--- src/rtl/am386_bus_ctrl_if.sv ---
// Am386SX local-bus bundle between the CPU pins, the bus-cycle sequencer and
// the single on-FPGA target port.
//   slave  : the sequencer (samples CPU cycle definition, drives READY#/target req)
//   master : the CPU/target side (drives ADS#, cycle definition, target ack)
interface am386_bus_ctrl_if;
    localparam int unsigned ADDR_W = 23;
    localparam int unsigned BCD_W  = 4;
    localparam int unsigned BE_W   = 2;
    localparam int unsigned TYPE_W = 3;

    // CPU side
    logic              ads_n;
    logic [BCD_W-1:0]  bcd;
    logic [BE_W-1:0]   be_n;
    logic [ADDR_W-1:0] addr;
    logic              ready_n;
    logic              na_n;
    // Target side
    logic              tgt_req;
    logic [TYPE_W-1:0] tgt_type;
    logic [ADDR_W-1:0] tgt_addr;
    logic [BE_W-1:0]   tgt_be_n;
    logic              tgt_lock;
    logic              tgt_ack;
    // Status
    logic              data_oe;
    logic              busy;
    logic              timeout_err;

    modport slave (
        input  ads_n, bcd, be_n, addr, tgt_ack,
        output ready_n, na_n, tgt_req, tgt_type, tgt_addr, tgt_be_n, tgt_lock,
               data_oe, busy, timeout_err
    );

    modport master (
        output ads_n, bcd, be_n, addr, tgt_ack,
        input  ready_n, na_n, tgt_req, tgt_type, tgt_addr, tgt_be_n, tgt_lock,
               data_oe, busy, timeout_err
    );
endinterface

--- src/rtl/am386_bus_ctrl.sv ---
// Am386SX bus-cycle sequencer. Tracks the CLK2 phase, accepts ADS# at the end
// of T1, latches the cycle definition, hands forwarded cycles to the target
// over tgt_req/tgt_ack, inserts wait states and drives READY#. Halt/shutdown
// and undefined cycles complete internally. NA# is tied inactive.
// Ports:
//   clk   : CLK2 (one bus state = two clk)
//   reset : synchronous, active-high, shared with the CPU
//   bus   : am386_bus_ctrl_if.slave (CPU pins, target handshake, status)
// Parameters:
//   WAIT_MIN : extra T2 states beyond the one-wait-state minimum
//   TIMEOUT  : REQ bus states without ack before the watchdog fires
// Optional feature: define AM386_BUS_TIMEOUT_EN to enable the REQ watchdog;
// otherwise REQ waits indefinitely and timeout_err stays 0.
module am386_bus_ctrl #(
    parameter int unsigned WAIT_MIN = 0,
    parameter int unsigned TIMEOUT  = 255
) (
    input  logic            clk,
    input  logic            reset,
    am386_bus_ctrl_if.slave bus
);
    localparam int unsigned WC_W = $clog2(WAIT_MIN + 2);
    localparam int unsigned TO_W = $clog2(TIMEOUT + 2);

    typedef enum logic [1:0] {IDLE, REQ, RDY} state_t;

    state_t          state;
    logic            ph;
    logic [WC_W-1:0] wait_cnt;
    logic [TO_W-1:0] to_cnt;
    logic            ack_flag;
    logic            is_read;

    logic accept_c;
    logic internal_c;
    logic ack_now_c;
    logic wait_ok_c;
    logic to_fire_c;

    // Address pipelining is never offered.
    assign bus.na_n = 1'b1;

    // Per-edge decode of the sampled CPU/target inputs.
    always_comb begin
        accept_c   = 1'b0;
        internal_c = 1'b0;
        ack_now_c  = 1'b0;
        wait_ok_c  = 1'b0;
        to_fire_c  = 1'b0;
        // ADS# only counts at the end of T1, from IDLE or on the RDY exit edge.
        accept_c   = ph && !bus.ads_n && (state == IDLE || state == RDY);
        // D/C#=0 with W/R#=1 is halt/shutdown (101) or undefined (001).
        internal_c = (bus.bcd[1:0] == 2'b01);
        ack_now_c  = bus.tgt_ack && !ack_flag;
        wait_ok_c  = (wait_cnt >= WC_W'(WAIT_MIN));
`ifdef AM386_BUS_TIMEOUT_EN
        to_fire_c  = ph && !ack_flag && !bus.tgt_ack && (to_cnt == TO_W'(TIMEOUT - 1));
`else
        to_fire_c  = 1'b0;
`endif
    end

    // Phase tracking, cycle FSM and registered outputs.
    always_ff @(posedge clk) begin
        if (reset) begin
            ph              <= 1'b0;
            state           <= IDLE;
            wait_cnt        <= '0;
            to_cnt          <= '0;
            ack_flag        <= 1'b0;
            is_read         <= 1'b0;
            bus.ready_n     <= 1'b1;
            bus.tgt_req     <= 1'b0;
            bus.tgt_type    <= '0;
            bus.tgt_addr    <= '0;
            bus.tgt_be_n    <= '0;
            bus.tgt_lock    <= 1'b0;
            bus.data_oe     <= 1'b0;
            bus.busy        <= 1'b0;
            bus.timeout_err <= 1'b0;
        end else begin
            ph              <= ~ph;
            bus.timeout_err <= 1'b0;

            case (state)
                IDLE: ;
                REQ: begin
                    // First ack only; later acks in REQ are ignored.
                    if (ack_now_c) begin
                        ack_flag    <= 1'b1;
                        bus.tgt_req <= 1'b0;
                        bus.data_oe <= is_read;
                    end
                    if (ph) begin
                        if (wait_cnt != '1)
                            wait_cnt <= wait_cnt + WC_W'(1);
                        if (!ack_flag && to_cnt != '1)
                            to_cnt <= to_cnt + TO_W'(1);
                        if ((ack_flag || bus.tgt_ack) && wait_ok_c) begin
                            state       <= RDY;
                            bus.ready_n <= 1'b0;
                        end else if (to_fire_c) begin
                            // Watchdog: finish with the bus floating (reads FFFFh).
                            state           <= RDY;
                            bus.ready_n     <= 1'b0;
                            bus.tgt_req     <= 1'b0;
                            bus.timeout_err <= 1'b1;
                        end
                    end
                end
                RDY: begin
                    if (ph) begin
                        state       <= IDLE;
                        bus.ready_n <= 1'b1;
                        bus.data_oe <= 1'b0;
                        bus.busy    <= 1'b0;
                    end
                end
                default: state <= IDLE;
            endcase

            // New cycle overrides the RDY exit when ADS# lands on the same edge.
            if (accept_c) begin
                state        <= REQ;
                bus.busy     <= 1'b1;
                bus.tgt_type <= bus.bcd[2:0];
                bus.tgt_addr <= bus.addr;
                bus.tgt_be_n <= bus.be_n;
                bus.tgt_lock <= ~bus.bcd[3];
                wait_cnt     <= '0;
                to_cnt       <= '0;
                ack_flag     <= internal_c;
                bus.tgt_req  <= ~internal_c;
                is_read      <= ~bus.bcd[0];
            end
        end
    end
endmodule
--- src/flat_wrapper.sv ---
// flat-port wrapper written by rule: the top's interface ports become plain ports
module am386_bus_ctrl_flat 
#(
    parameter int unsigned WAIT_MIN = 0,
    parameter int unsigned TIMEOUT  = 255
)
  (clk, reset, bus_ads_n, bus_bcd, bus_be_n, bus_addr, bus_tgt_ack, bus_ready_n, bus_na_n, bus_tgt_req, bus_tgt_type, bus_tgt_addr, bus_tgt_be_n, bus_tgt_lock, bus_data_oe, bus_busy, bus_timeout_err);
  am386_bus_ctrl_if bus_i ();
  input  logic clk;
  input  logic reset;
  input wire logic [$bits(bus_i.ads_n)-1:0] bus_ads_n;
  input wire logic [$bits(bus_i.bcd)-1:0] bus_bcd;
  input wire logic [$bits(bus_i.be_n)-1:0] bus_be_n;
  input wire logic [$bits(bus_i.addr)-1:0] bus_addr;
  input wire logic [$bits(bus_i.tgt_ack)-1:0] bus_tgt_ack;
  output wire logic [$bits(bus_i.ready_n)-1:0] bus_ready_n;
  output wire logic [$bits(bus_i.na_n)-1:0] bus_na_n;
  output wire logic [$bits(bus_i.tgt_req)-1:0] bus_tgt_req;
  output wire logic [$bits(bus_i.tgt_type)-1:0] bus_tgt_type;
  output wire logic [$bits(bus_i.tgt_addr)-1:0] bus_tgt_addr;
  output wire logic [$bits(bus_i.tgt_be_n)-1:0] bus_tgt_be_n;
  output wire logic [$bits(bus_i.tgt_lock)-1:0] bus_tgt_lock;
  output wire logic [$bits(bus_i.data_oe)-1:0] bus_data_oe;
  output wire logic [$bits(bus_i.busy)-1:0] bus_busy;
  output wire logic [$bits(bus_i.timeout_err)-1:0] bus_timeout_err;
  assign bus_i.ads_n = bus_ads_n;
  assign bus_i.bcd = bus_bcd;
  assign bus_i.be_n = bus_be_n;
  assign bus_i.addr = bus_addr;
  assign bus_i.tgt_ack = bus_tgt_ack;
  assign bus_ready_n = bus_i.ready_n;
  assign bus_na_n = bus_i.na_n;
  assign bus_tgt_req = bus_i.tgt_req;
  assign bus_tgt_type = bus_i.tgt_type;
  assign bus_tgt_addr = bus_i.tgt_addr;
  assign bus_tgt_be_n = bus_i.tgt_be_n;
  assign bus_tgt_lock = bus_i.tgt_lock;
  assign bus_data_oe = bus_i.data_oe;
  assign bus_busy = bus_i.busy;
  assign bus_timeout_err = bus_i.timeout_err;
  am386_bus_ctrl #(.WAIT_MIN(WAIT_MIN), .TIMEOUT(TIMEOUT)) u_core (.clk(clk), .reset(reset), .bus(bus_i));
endmodule
--- config.mk ---
export PLATFORM = asap7
export DESIGN_NAME = am386_bus_ctrl_flat
export DESIGN_NICKNAME = d
export VERILOG_FILES = /design/src/rtl/am386_bus_ctrl_if.sv /design/src/rtl/am386_bus_ctrl.sv /design/src/flat_wrapper.sv
export SDC_FILE = /design/constraint.sdc
export NUM_CORES = 1
export LEC_CHECK = 0
export BUFFER_PORTS_ARGS = -buffer_cell BUFx2_ASAP7_75t_R
export CAP_MARGIN = 20
export CORE_UTILIZATION = 49
export CORNER = TC
export DETAILED_ROUTE_END_ITERATION = 12
export PLACE_DENSITY = 0.8
export SYNTH_ARGS = -nofsm -noshare
export SYNTH_HDL_FRONTEND = slang
export SYNTH_SLANG_ARGS = --single-unit
--- constraint.sdc ---
# times in ps, capacitances in fF
create_clock -name clk -period 280 [get_ports clk]
set_input_delay 56 -clock clk [delete_from_list [all_inputs] [get_ports clk]]
set_output_delay 56 -clock clk [all_outputs]
set_load 0.5 [all_outputs]
==> results of run 1 <==
## area by class of cell
class	instances	area, µm²	area share, %
Tap cell	48	1.400	4.868
Timing Repair Buffer	70	5.234	18.20
Tie cell	2	0.08748	0.3043
Inverter	41	1.808	6.288
Sequential cell	38	11.08	38.54
Clock buffer	8	0.7582	2.637
Multi-Input combinational cell	84	8.384	29.16
## cells in the mapped netlist, drive strengths merged
library cell / count / area, µm²
AND2: 1 / 0.08748
OA211: 29 / 3.383
TIELO: 1 / 0.04374
BUF: 13 / 1.094
AND4: 1 / 0.1021
OA21: 4 / 0.4082
OAI21: 1 / 0.1166
NOR2: 4 / 0.3499
OR2: 26 / 2.274
NAND2: 5 / 0.4374
DFFHQN: 38 / 11.08
TIEHI: 1 / 0.04374
AO32: 1 / 0.1166
OR3: 5 / 0.4374
AOI21: 2 / 0.2333
AND3: 4 / 0.3499
INV: 41 / 1.808
AO21: 1 / 0.08748
## final timing paths
check                           depth (start not counted)  slack [ps]                 end
worst min register to register                          1          62           u_core.ph
worst max register to register                          5          57      u_core.is_read
worst max-delay path                                    5          57      u_core.is_read
worst min-delay path                                    2          20  u_core.bus.tgt_req
## layer usage
layer	GRT usage (%)	part of all wire, %	vias to the layer above
M7	0	0	-
M3	12.24	44	109
M4	2.574	9.3	48
M6	0	0	0
M2	14.10	37	854
M1	-	-	683
M5	4.994	9.5	0
## registers in the layout (all words and copies together) (netlist names)
register	count
u_core.bus.tgt_be_n	2
u_core.bus.busy	1
u_core.bus.tgt_type	3
u_core.state	2
u_core.ack_flag	1
u_core.bus.tgt_lock	1
u_core.bus.tgt_addr	23
u_core.bus.tgt_req	1
u_core.bus.data_oe	1
u_core.is_read	1
u_core.ph	1
u_core.bus.ready_n	1
## where the power goes
part           internal, mW  switching, mW
Combinational        0.0298         0.0217
Clock                0.0431         0.0520
Sequential            0.173        0.00352
Total                 0.246         0.0772
## cell families (layout without fill, tap and decap cells)
family          Yosys count  count (layout)  synth area share [%]
buf+inv                  54             119                 12.92
flops                    38              38                 49.35
simple gates             46              46                 17.99
compound gates           38              38                 19.35
other cells               2               2                0.3896
## critical path: cells and delay by family, from the launching register on
kind,cells,cell delay [ps]
buffers and inverters,2,63
DFF,1,61
and+or+nand+nor,2,53
AOI/OAI and AO/OA,1,40
## per-stage QoR
step                      total power [mW]  instances
after floorplan                     0.2167        178
after global placement              0.2352        283
after detailed placement            0.2357        283
after CTS                           0.3247        291
after global routing                0.3317        291
final                               0.3232        291
==> results_tabular.tex, run 1 <==
\begin{tabular}{lr}
\hline
Metric & Value \\
\hline
\multicolumn{2}{l}{\textbf{Route}} \\
Vias/cell & 5.821 \\
Drt drc & 0 \\
Total via count in the routed design & 1694 \\
M2 wire length & 159 µm \\
Drt initial violations & 16 \\
WL/cell & 1.478 µm \\
M3 routed WL & 189 µm \\
First drt pass iteration count & 3 \\
Routed Wire Length & 430 µm \\
M4 wire len & 40 µm \\
Number of routed nets with antenna violations & 0 \\
\multicolumn{2}{l}{\textbf{Synth}} \\
Post-Syn Nets & 211 \\
Syn\_area\_per\_cell & 0.1261 µm² \\
Yosys warning count & 1 \\
Synth cell types & 20 \\
Post-synthesis instance area & 22.45 µm² \\
Post-synthesis sequential area ratio & 49.35\% \\
Cell count after synthesis & 178 \\
Number of storage elements in the synthesis netlist & 38 \\
\multicolumn{2}{l}{\textbf{Die}} \\
Die Span Y & 8.769 µm \\
Die width & 8.769 µm \\
Placeable core area & 43.39 µm² \\
Starting density of the core & 51.75\% \\
Std cell rows & 24 \\
Die area & 76.90 µm² \\
I/O Pins & 68 \\
\multicolumn{2}{l}{\textbf{Critical path}} \\
Reg-to-reg critical path startpoint & u\_core.ph \\
CP Launch Type & flop \\
Standard cell with the maximum stage delay on the critical path & DFFHQNx1 \\
Critical path class & reg -> reg \\
Sort of element at the end of the critical path & flop \\
Beginning of the critical path & u\_core.ph \\
List of cells traversed by the critical path & INVx1, AND3x1, BUFx3, NAND2x1, OA211x2 \\
Data arrival time of the worst path & 274 ps \\
Worst-path maximum fanout & 24 \\
Critical Path RT & 331 ps \\
Largest stage delay, worst path & 61 ps \\
\multicolumn{2}{l}{\textbf{Clocking}} \\
Clock buffer depth & 2 \\
CTS Buf Count & 5 \\
H-tree lvl count & 2 \\
Post-CTS clock slew at the launch and capture registers of the worst setup and hold paths & 34 ps \\
Clock insertion delay at the later pin of the skew report & 52 ps \\
Clock tree from TritonCTS & built \\
Hold buffers post-CTS & 0 \\
Gates resized, CTS repair & 0 \\
Clock sinks & 38 \\
Cell at the root of the clock tree & BUFx2 \\
Post-CTS setup-driven buffer insertion count & 0 \\
\multicolumn{2}{l}{\textbf{Status}} \\
Run status & finished, final reports clean \\
\multicolumn{2}{l}{\textbf{STA}} \\
Maximum clock skew at final layout & 4.297 ps \\
Actual slew at the worst max-slew pin & 75.32 ps \\
Fin worst setup slack & 57.11 ps \\
Max-slew violation count & 0 \\
Ratio of final minimum period to clock period & 79.60\% \\
Timing-limited maximum frequency & 4487 MHz \\
Max-Slew Margin vs Limit & 76.46\% \\
Final-layout setup total negative slack & 0 ps \\
Tmin final & 222.9 ps \\
Unrepaired setup endpoints after global routing & no \\
Final Setup Violations & 0 \\
Final-report hold violation count & 0 \\
Worst Hold Margin & 19.87 ps \\
\multicolumn{2}{l}{\textbf{Layout}} \\
Final Util & 66.26\% \\
Filler instances & 273 \\
Most common cell after layout, fill and taps aside & BUFx2 \\
Cell area after layout & 28.75 µm² \\
Share of layout cells above drive strength 1 & 57.20\% \\
Antenna diodes & 0 \\
Nets@finish & 275 \\
Area growth from synthesis to layout & 28.05\% \\
Commonest cells after routing, fill and taps aside & BUFx2, INVx1, DFFHQNx1 \\
\multicolumn{2}{l}{\textbf{Worst hold path}} \\
Worst Hold Launch & reset \\
Class of the worst hold path & in -> reg \\
\multicolumn{2}{l}{\textbf{Pwr}} \\
Largest vdd supply drop & 0.002489 V \\
Pwr dens & 11240 nW/µm² \\
Leakage power total & 27.29 nW \\
\multicolumn{2}{l}{\textbf{Placement}} \\
Count of input and output buffers & 65 \\
Placement Setup Slack & 60.58 ps \\
HPWL reported at the end of detailed placement & 330.9 µm \\
Routability-driven placement congestion ratio & 0.5014 \\
Post-place instance area & 27.99 µm² \\
\multicolumn{2}{l}{\textbf{GRT}} \\
Global route total overflow & 0 \\
Global-route wire length before repair & 663 µm \\
Vias in the first global route & 1575 \\
GRT Overall Usage & 6.846\% \\
Maximum number of pins on one net before global-route repair & 25 \\
\multicolumn{2}{l}{\textbf{Job}} \\
Number of maximum-capacitance constraint violations & 0 \\
\hline
\end{tabular}
Note: power is estimated with default switching activity, not from simulation.
==> run 2, diff against run 1 <==
- CORE_UTILIZATION: 49 -> 45
- PLACE_DENSITY: 0.8 -> 0.77
- clock period: 280 -> 195 ps (I/O delays scaled with it)
==> results_tabular.tex, run 2 (same netlist as run 1, synthesis figures left out) <==
\begin{tabular}{lr}
\hline
Metric & Value \\
\hline
\multicolumn{2}{l}{\textbf{Clocking}} \\
Clock tree from TritonCTS & built \\
Post-CTS clock slew at the launch and capture registers of the worst setup and hold paths & 36 ps (+2 ps) \\
Clock insertion delay at the later pin of the skew report & 53 ps (about the same) \\
H-tree lvl count & 2 (unchanged) \\
Clock sinks & 38 (unchanged) \\
Cell at the root of the clock tree & BUFx2 \\
Clock buffer depth & 2 (unchanged) \\
CTS Buf Count & 5 (unchanged) \\
\multicolumn{2}{l}{\textbf{Die}} \\
Placeable core area & 47.39 µm² (+9.2\%) \\
Std cell rows & 25 (+4.2\%) \\
Starting density of the core & 47.38\% (-4.4 points) \\
I/O Pins & 68 (unchanged) \\
Die width & 9.063 µm (+3.4\%) \\
Die area & 82.14 µm² (+6.8\%) \\
Die Span Y & 9.063 µm (+3.4\%) \\
\multicolumn{2}{l}{\textbf{Critical path}} \\
Sort of element at the end of the critical path & flop \\
Data arrival time of the worst path & 250 ps (-23 ps) \\
Reg-to-reg critical path startpoint & u\_core.state[0] \\
FF-to-FF setup slack & -5 ps (-62 ps) \\
Critical path class & reg -> reg \\
Critical Path RT & 246 ps (-85 ps) \\
Depth of the worst register-to-register path & 5 (unchanged) \\
CP Launch Type & flop \\
Capture point of the worst reg-to-reg path & u\_core.bus.tgt\_addr[3] \\
Worst-path maximum fanout & 16 (-33\%) \\
\multicolumn{2}{l}{\textbf{Status}} \\
Violated checks & setup timing \\
Run status & finished with violations \\
\multicolumn{2}{l}{\textbf{Placement}} \\
Count of input and output buffers & 65 (unchanged) \\
HPWL reported at the end of detailed placement & 318.8 µm (-3.7\%) \\
Routability-driven placement congestion ratio & 0.4977 (-0.74\%) \\
\multicolumn{2}{l}{\textbf{Layout}} \\
Antenna diodes & 0 (unchanged) \\
Commonest cells after routing, fill and taps aside & BUFx2, INVx1, DFFHQNx1 \\
Share of layout cells above drive strength 1 & 59.52\% (+2.3 points) \\
Most common cell after layout, fill and taps aside & BUFx2 \\
Area growth from synthesis to layout & 34.68\% \\
Flip-flop count of the largest register after layout & 23 (unchanged) \\
Nets@finish & 284 (+3.3\%) \\
Largest regs & u\_core.bus.tgt\_addr: 23 flops, u\_core.bus.tgt\_type: 3 flops \\
Largest reg by FF count & u\_core.bus.tgt\_addr \\
\multicolumn{2}{l}{\textbf{STA}} \\
Max-Slew Margin vs Limit & 85.00\% (+8.5 points) \\
Final-report hold violation count & 0 (unchanged) \\
Actual slew at the worst max-slew pin & 48.00 ps (-27.32 ps) \\
Max-slew violation count & 0 (unchanged) \\
Final Setup Violations & 24 (+24) \\
Maximum clock skew at final layout & 4.455 ps (+0.1579 ps) \\
Unrepaired setup endpoints after global routing & yes \\
Ratio of final minimum period to clock period & 102.3\% (+23 points) \\
Final-layout setup total negative slack & -48.65 ps (-48.65 ps) \\
Tmin final & 199.5 ps (-23.35 ps) \\
Timing-limited maximum frequency & 5011 MHz (+12\%) \\
Fin worst setup slack & -4.542 ps (-61.65 ps) \\
\multicolumn{2}{l}{\textbf{Worst hold path}} \\
Min-Delay Endpoint & u\_core.bus.tgt\_type[0] \\
Worst Hold Launch & bus\_bcd[0] \\
Class of the worst hold path & in -> reg \\
Hold path cells & 3 (+1) \\
\multicolumn{2}{l}{\textbf{GRT}} \\
GRT Overall Usage & 6.831\% (-0.015 points) \\
M4 global-route usage & 3.826\% (+1.3 points) \\
M2 routing resource usage after global routing & 14.09\% (about the same) \\
Global route total overflow & 0 (unchanged) \\
GR Util M3 & 11.57\% (-0.67 points) \\
Vias in the first global route & 1627 (+3.3\%) \\
Global-route wire length before repair & 689 µm (+3.9\%) \\
Maximum number of pins on one net before global-route repair & 21 (-16\%) \\
Top Usage Layer GRT & M2 \\
\multicolumn{2}{l}{\textbf{Route}} \\
WL/cell & 1.427 µm (-3.4\%) \\
First drt pass iteration count & 3 (unchanged) \\
Total via count in the routed design & 1656 (-2.2\%) \\
Drt initial violations & 17 (+1) \\
Routed Wire Length & 431 µm (+0.23\%) \\
Drt drc & 0 (unchanged) \\
Number of routed nets with antenna violations & 0 (unchanged) \\
Vias/cell & 5.483 (-5.8\%) \\
\multicolumn{2}{l}{\textbf{Pwr}} \\
Leakage power total & 29.88 nW (+9.5\%) \\
Sum of internal, switching and leakage power & 0.4978 mW (+54\%) \\
Pwr dens & 16460 nW/µm² (+46\%) \\
Largest vdd supply drop & 0.004777 V (+92\%) \\
\multicolumn{2}{l}{\textbf{Job}} \\
Number of maximum-capacitance constraint violations & 0 (unchanged) \\
\hline
\end{tabular}
[run 2: how the worst max path moves through the flow]
stage	from	end	slack, ps
2_1_floorplan	u_core.state[0]	u_core.bus.tgt_addr[0]	-17
3_3_place_gp	u_core.ph	u_core.bus.tgt_lock	-6
3_5_place_dp	u_core.ph	u_core.bus.tgt_lock	-8
4_1_cts	u_core.state[0]	u_core.bus.tgt_addr[2]	-5
5_1_grt	u_core.state[0]	u_core.bus.tgt_addr[2]	-8
6_report	u_core.state[0]	u_core.bus.tgt_addr[3]	-5
[run 2: timing repair]
action                                  4_1_cts  5_1_grt
pin swaps                                     1        0
gates resized for setup                       5        2
endpoints found under the hold margin         0        1
hold buffers                                  0        1
gates cloned                                  0        2
setup buffers                                 1        0
endpoints found under the setup margin       29       29
[run 2: layout make-up]
class / count / area [µm²]
Fill cell: 258 / 17.15
Sequential cell: 38 / 11.08
Multi-Input combinational cell: 84 / 8.500
Timing Repair Buffer: 79 / 6.342
Inverter: 41 / 1.823
Tap cell: 50 / 1.458
Clock buffer: 7 / 0.8748
Tie cell: 2 / 0.08748
Clock inverter: 1 / 0.07290
[run 2: critical path, stage by stage (launching register included)]
cell and delay (ps):
DFFHQNx1 64, INVx2 11, OR3x1 37, BUFx6f 28, OR2x2 25, OA211x2 34
[run 2: stage by stage]
step                instances  area (µm²)  hold slack, ps  setup WS (ps)  utilization (%)
floorplan                 178       22.58           50.72         -16.63                -
global placement          290       28.62           65.13         -6.124            60.40
detailed placement        290       28.62           65.44         -7.884            60.40
CTS                       299       29.95           2.376         -4.692            63.20
global route              302       30.24           5.780         -8.331            63.82
finish                    302       30.24           8.898         -4.542            63.82
[run 2: power breakdown]
part	switching [mW]	internal [mW]	leakage (nW)
clock network	0.0784	0.0840	1.20
logic	0.0333	0.0488	20.2
registers	0.00492	0.248	8.48
[run 2: layer usage]
| layer | wire (µm) | vias to the layer above |
|---|---|---|
| M1 | - | 701 |
| M2 | 164 | 816 |
| M3 | 179 | 102 |
| M4 | 51 | 37 |
| M5 | 35 | 0 |
| M6 | 0 | 0 |
| M7 | 0 | - |
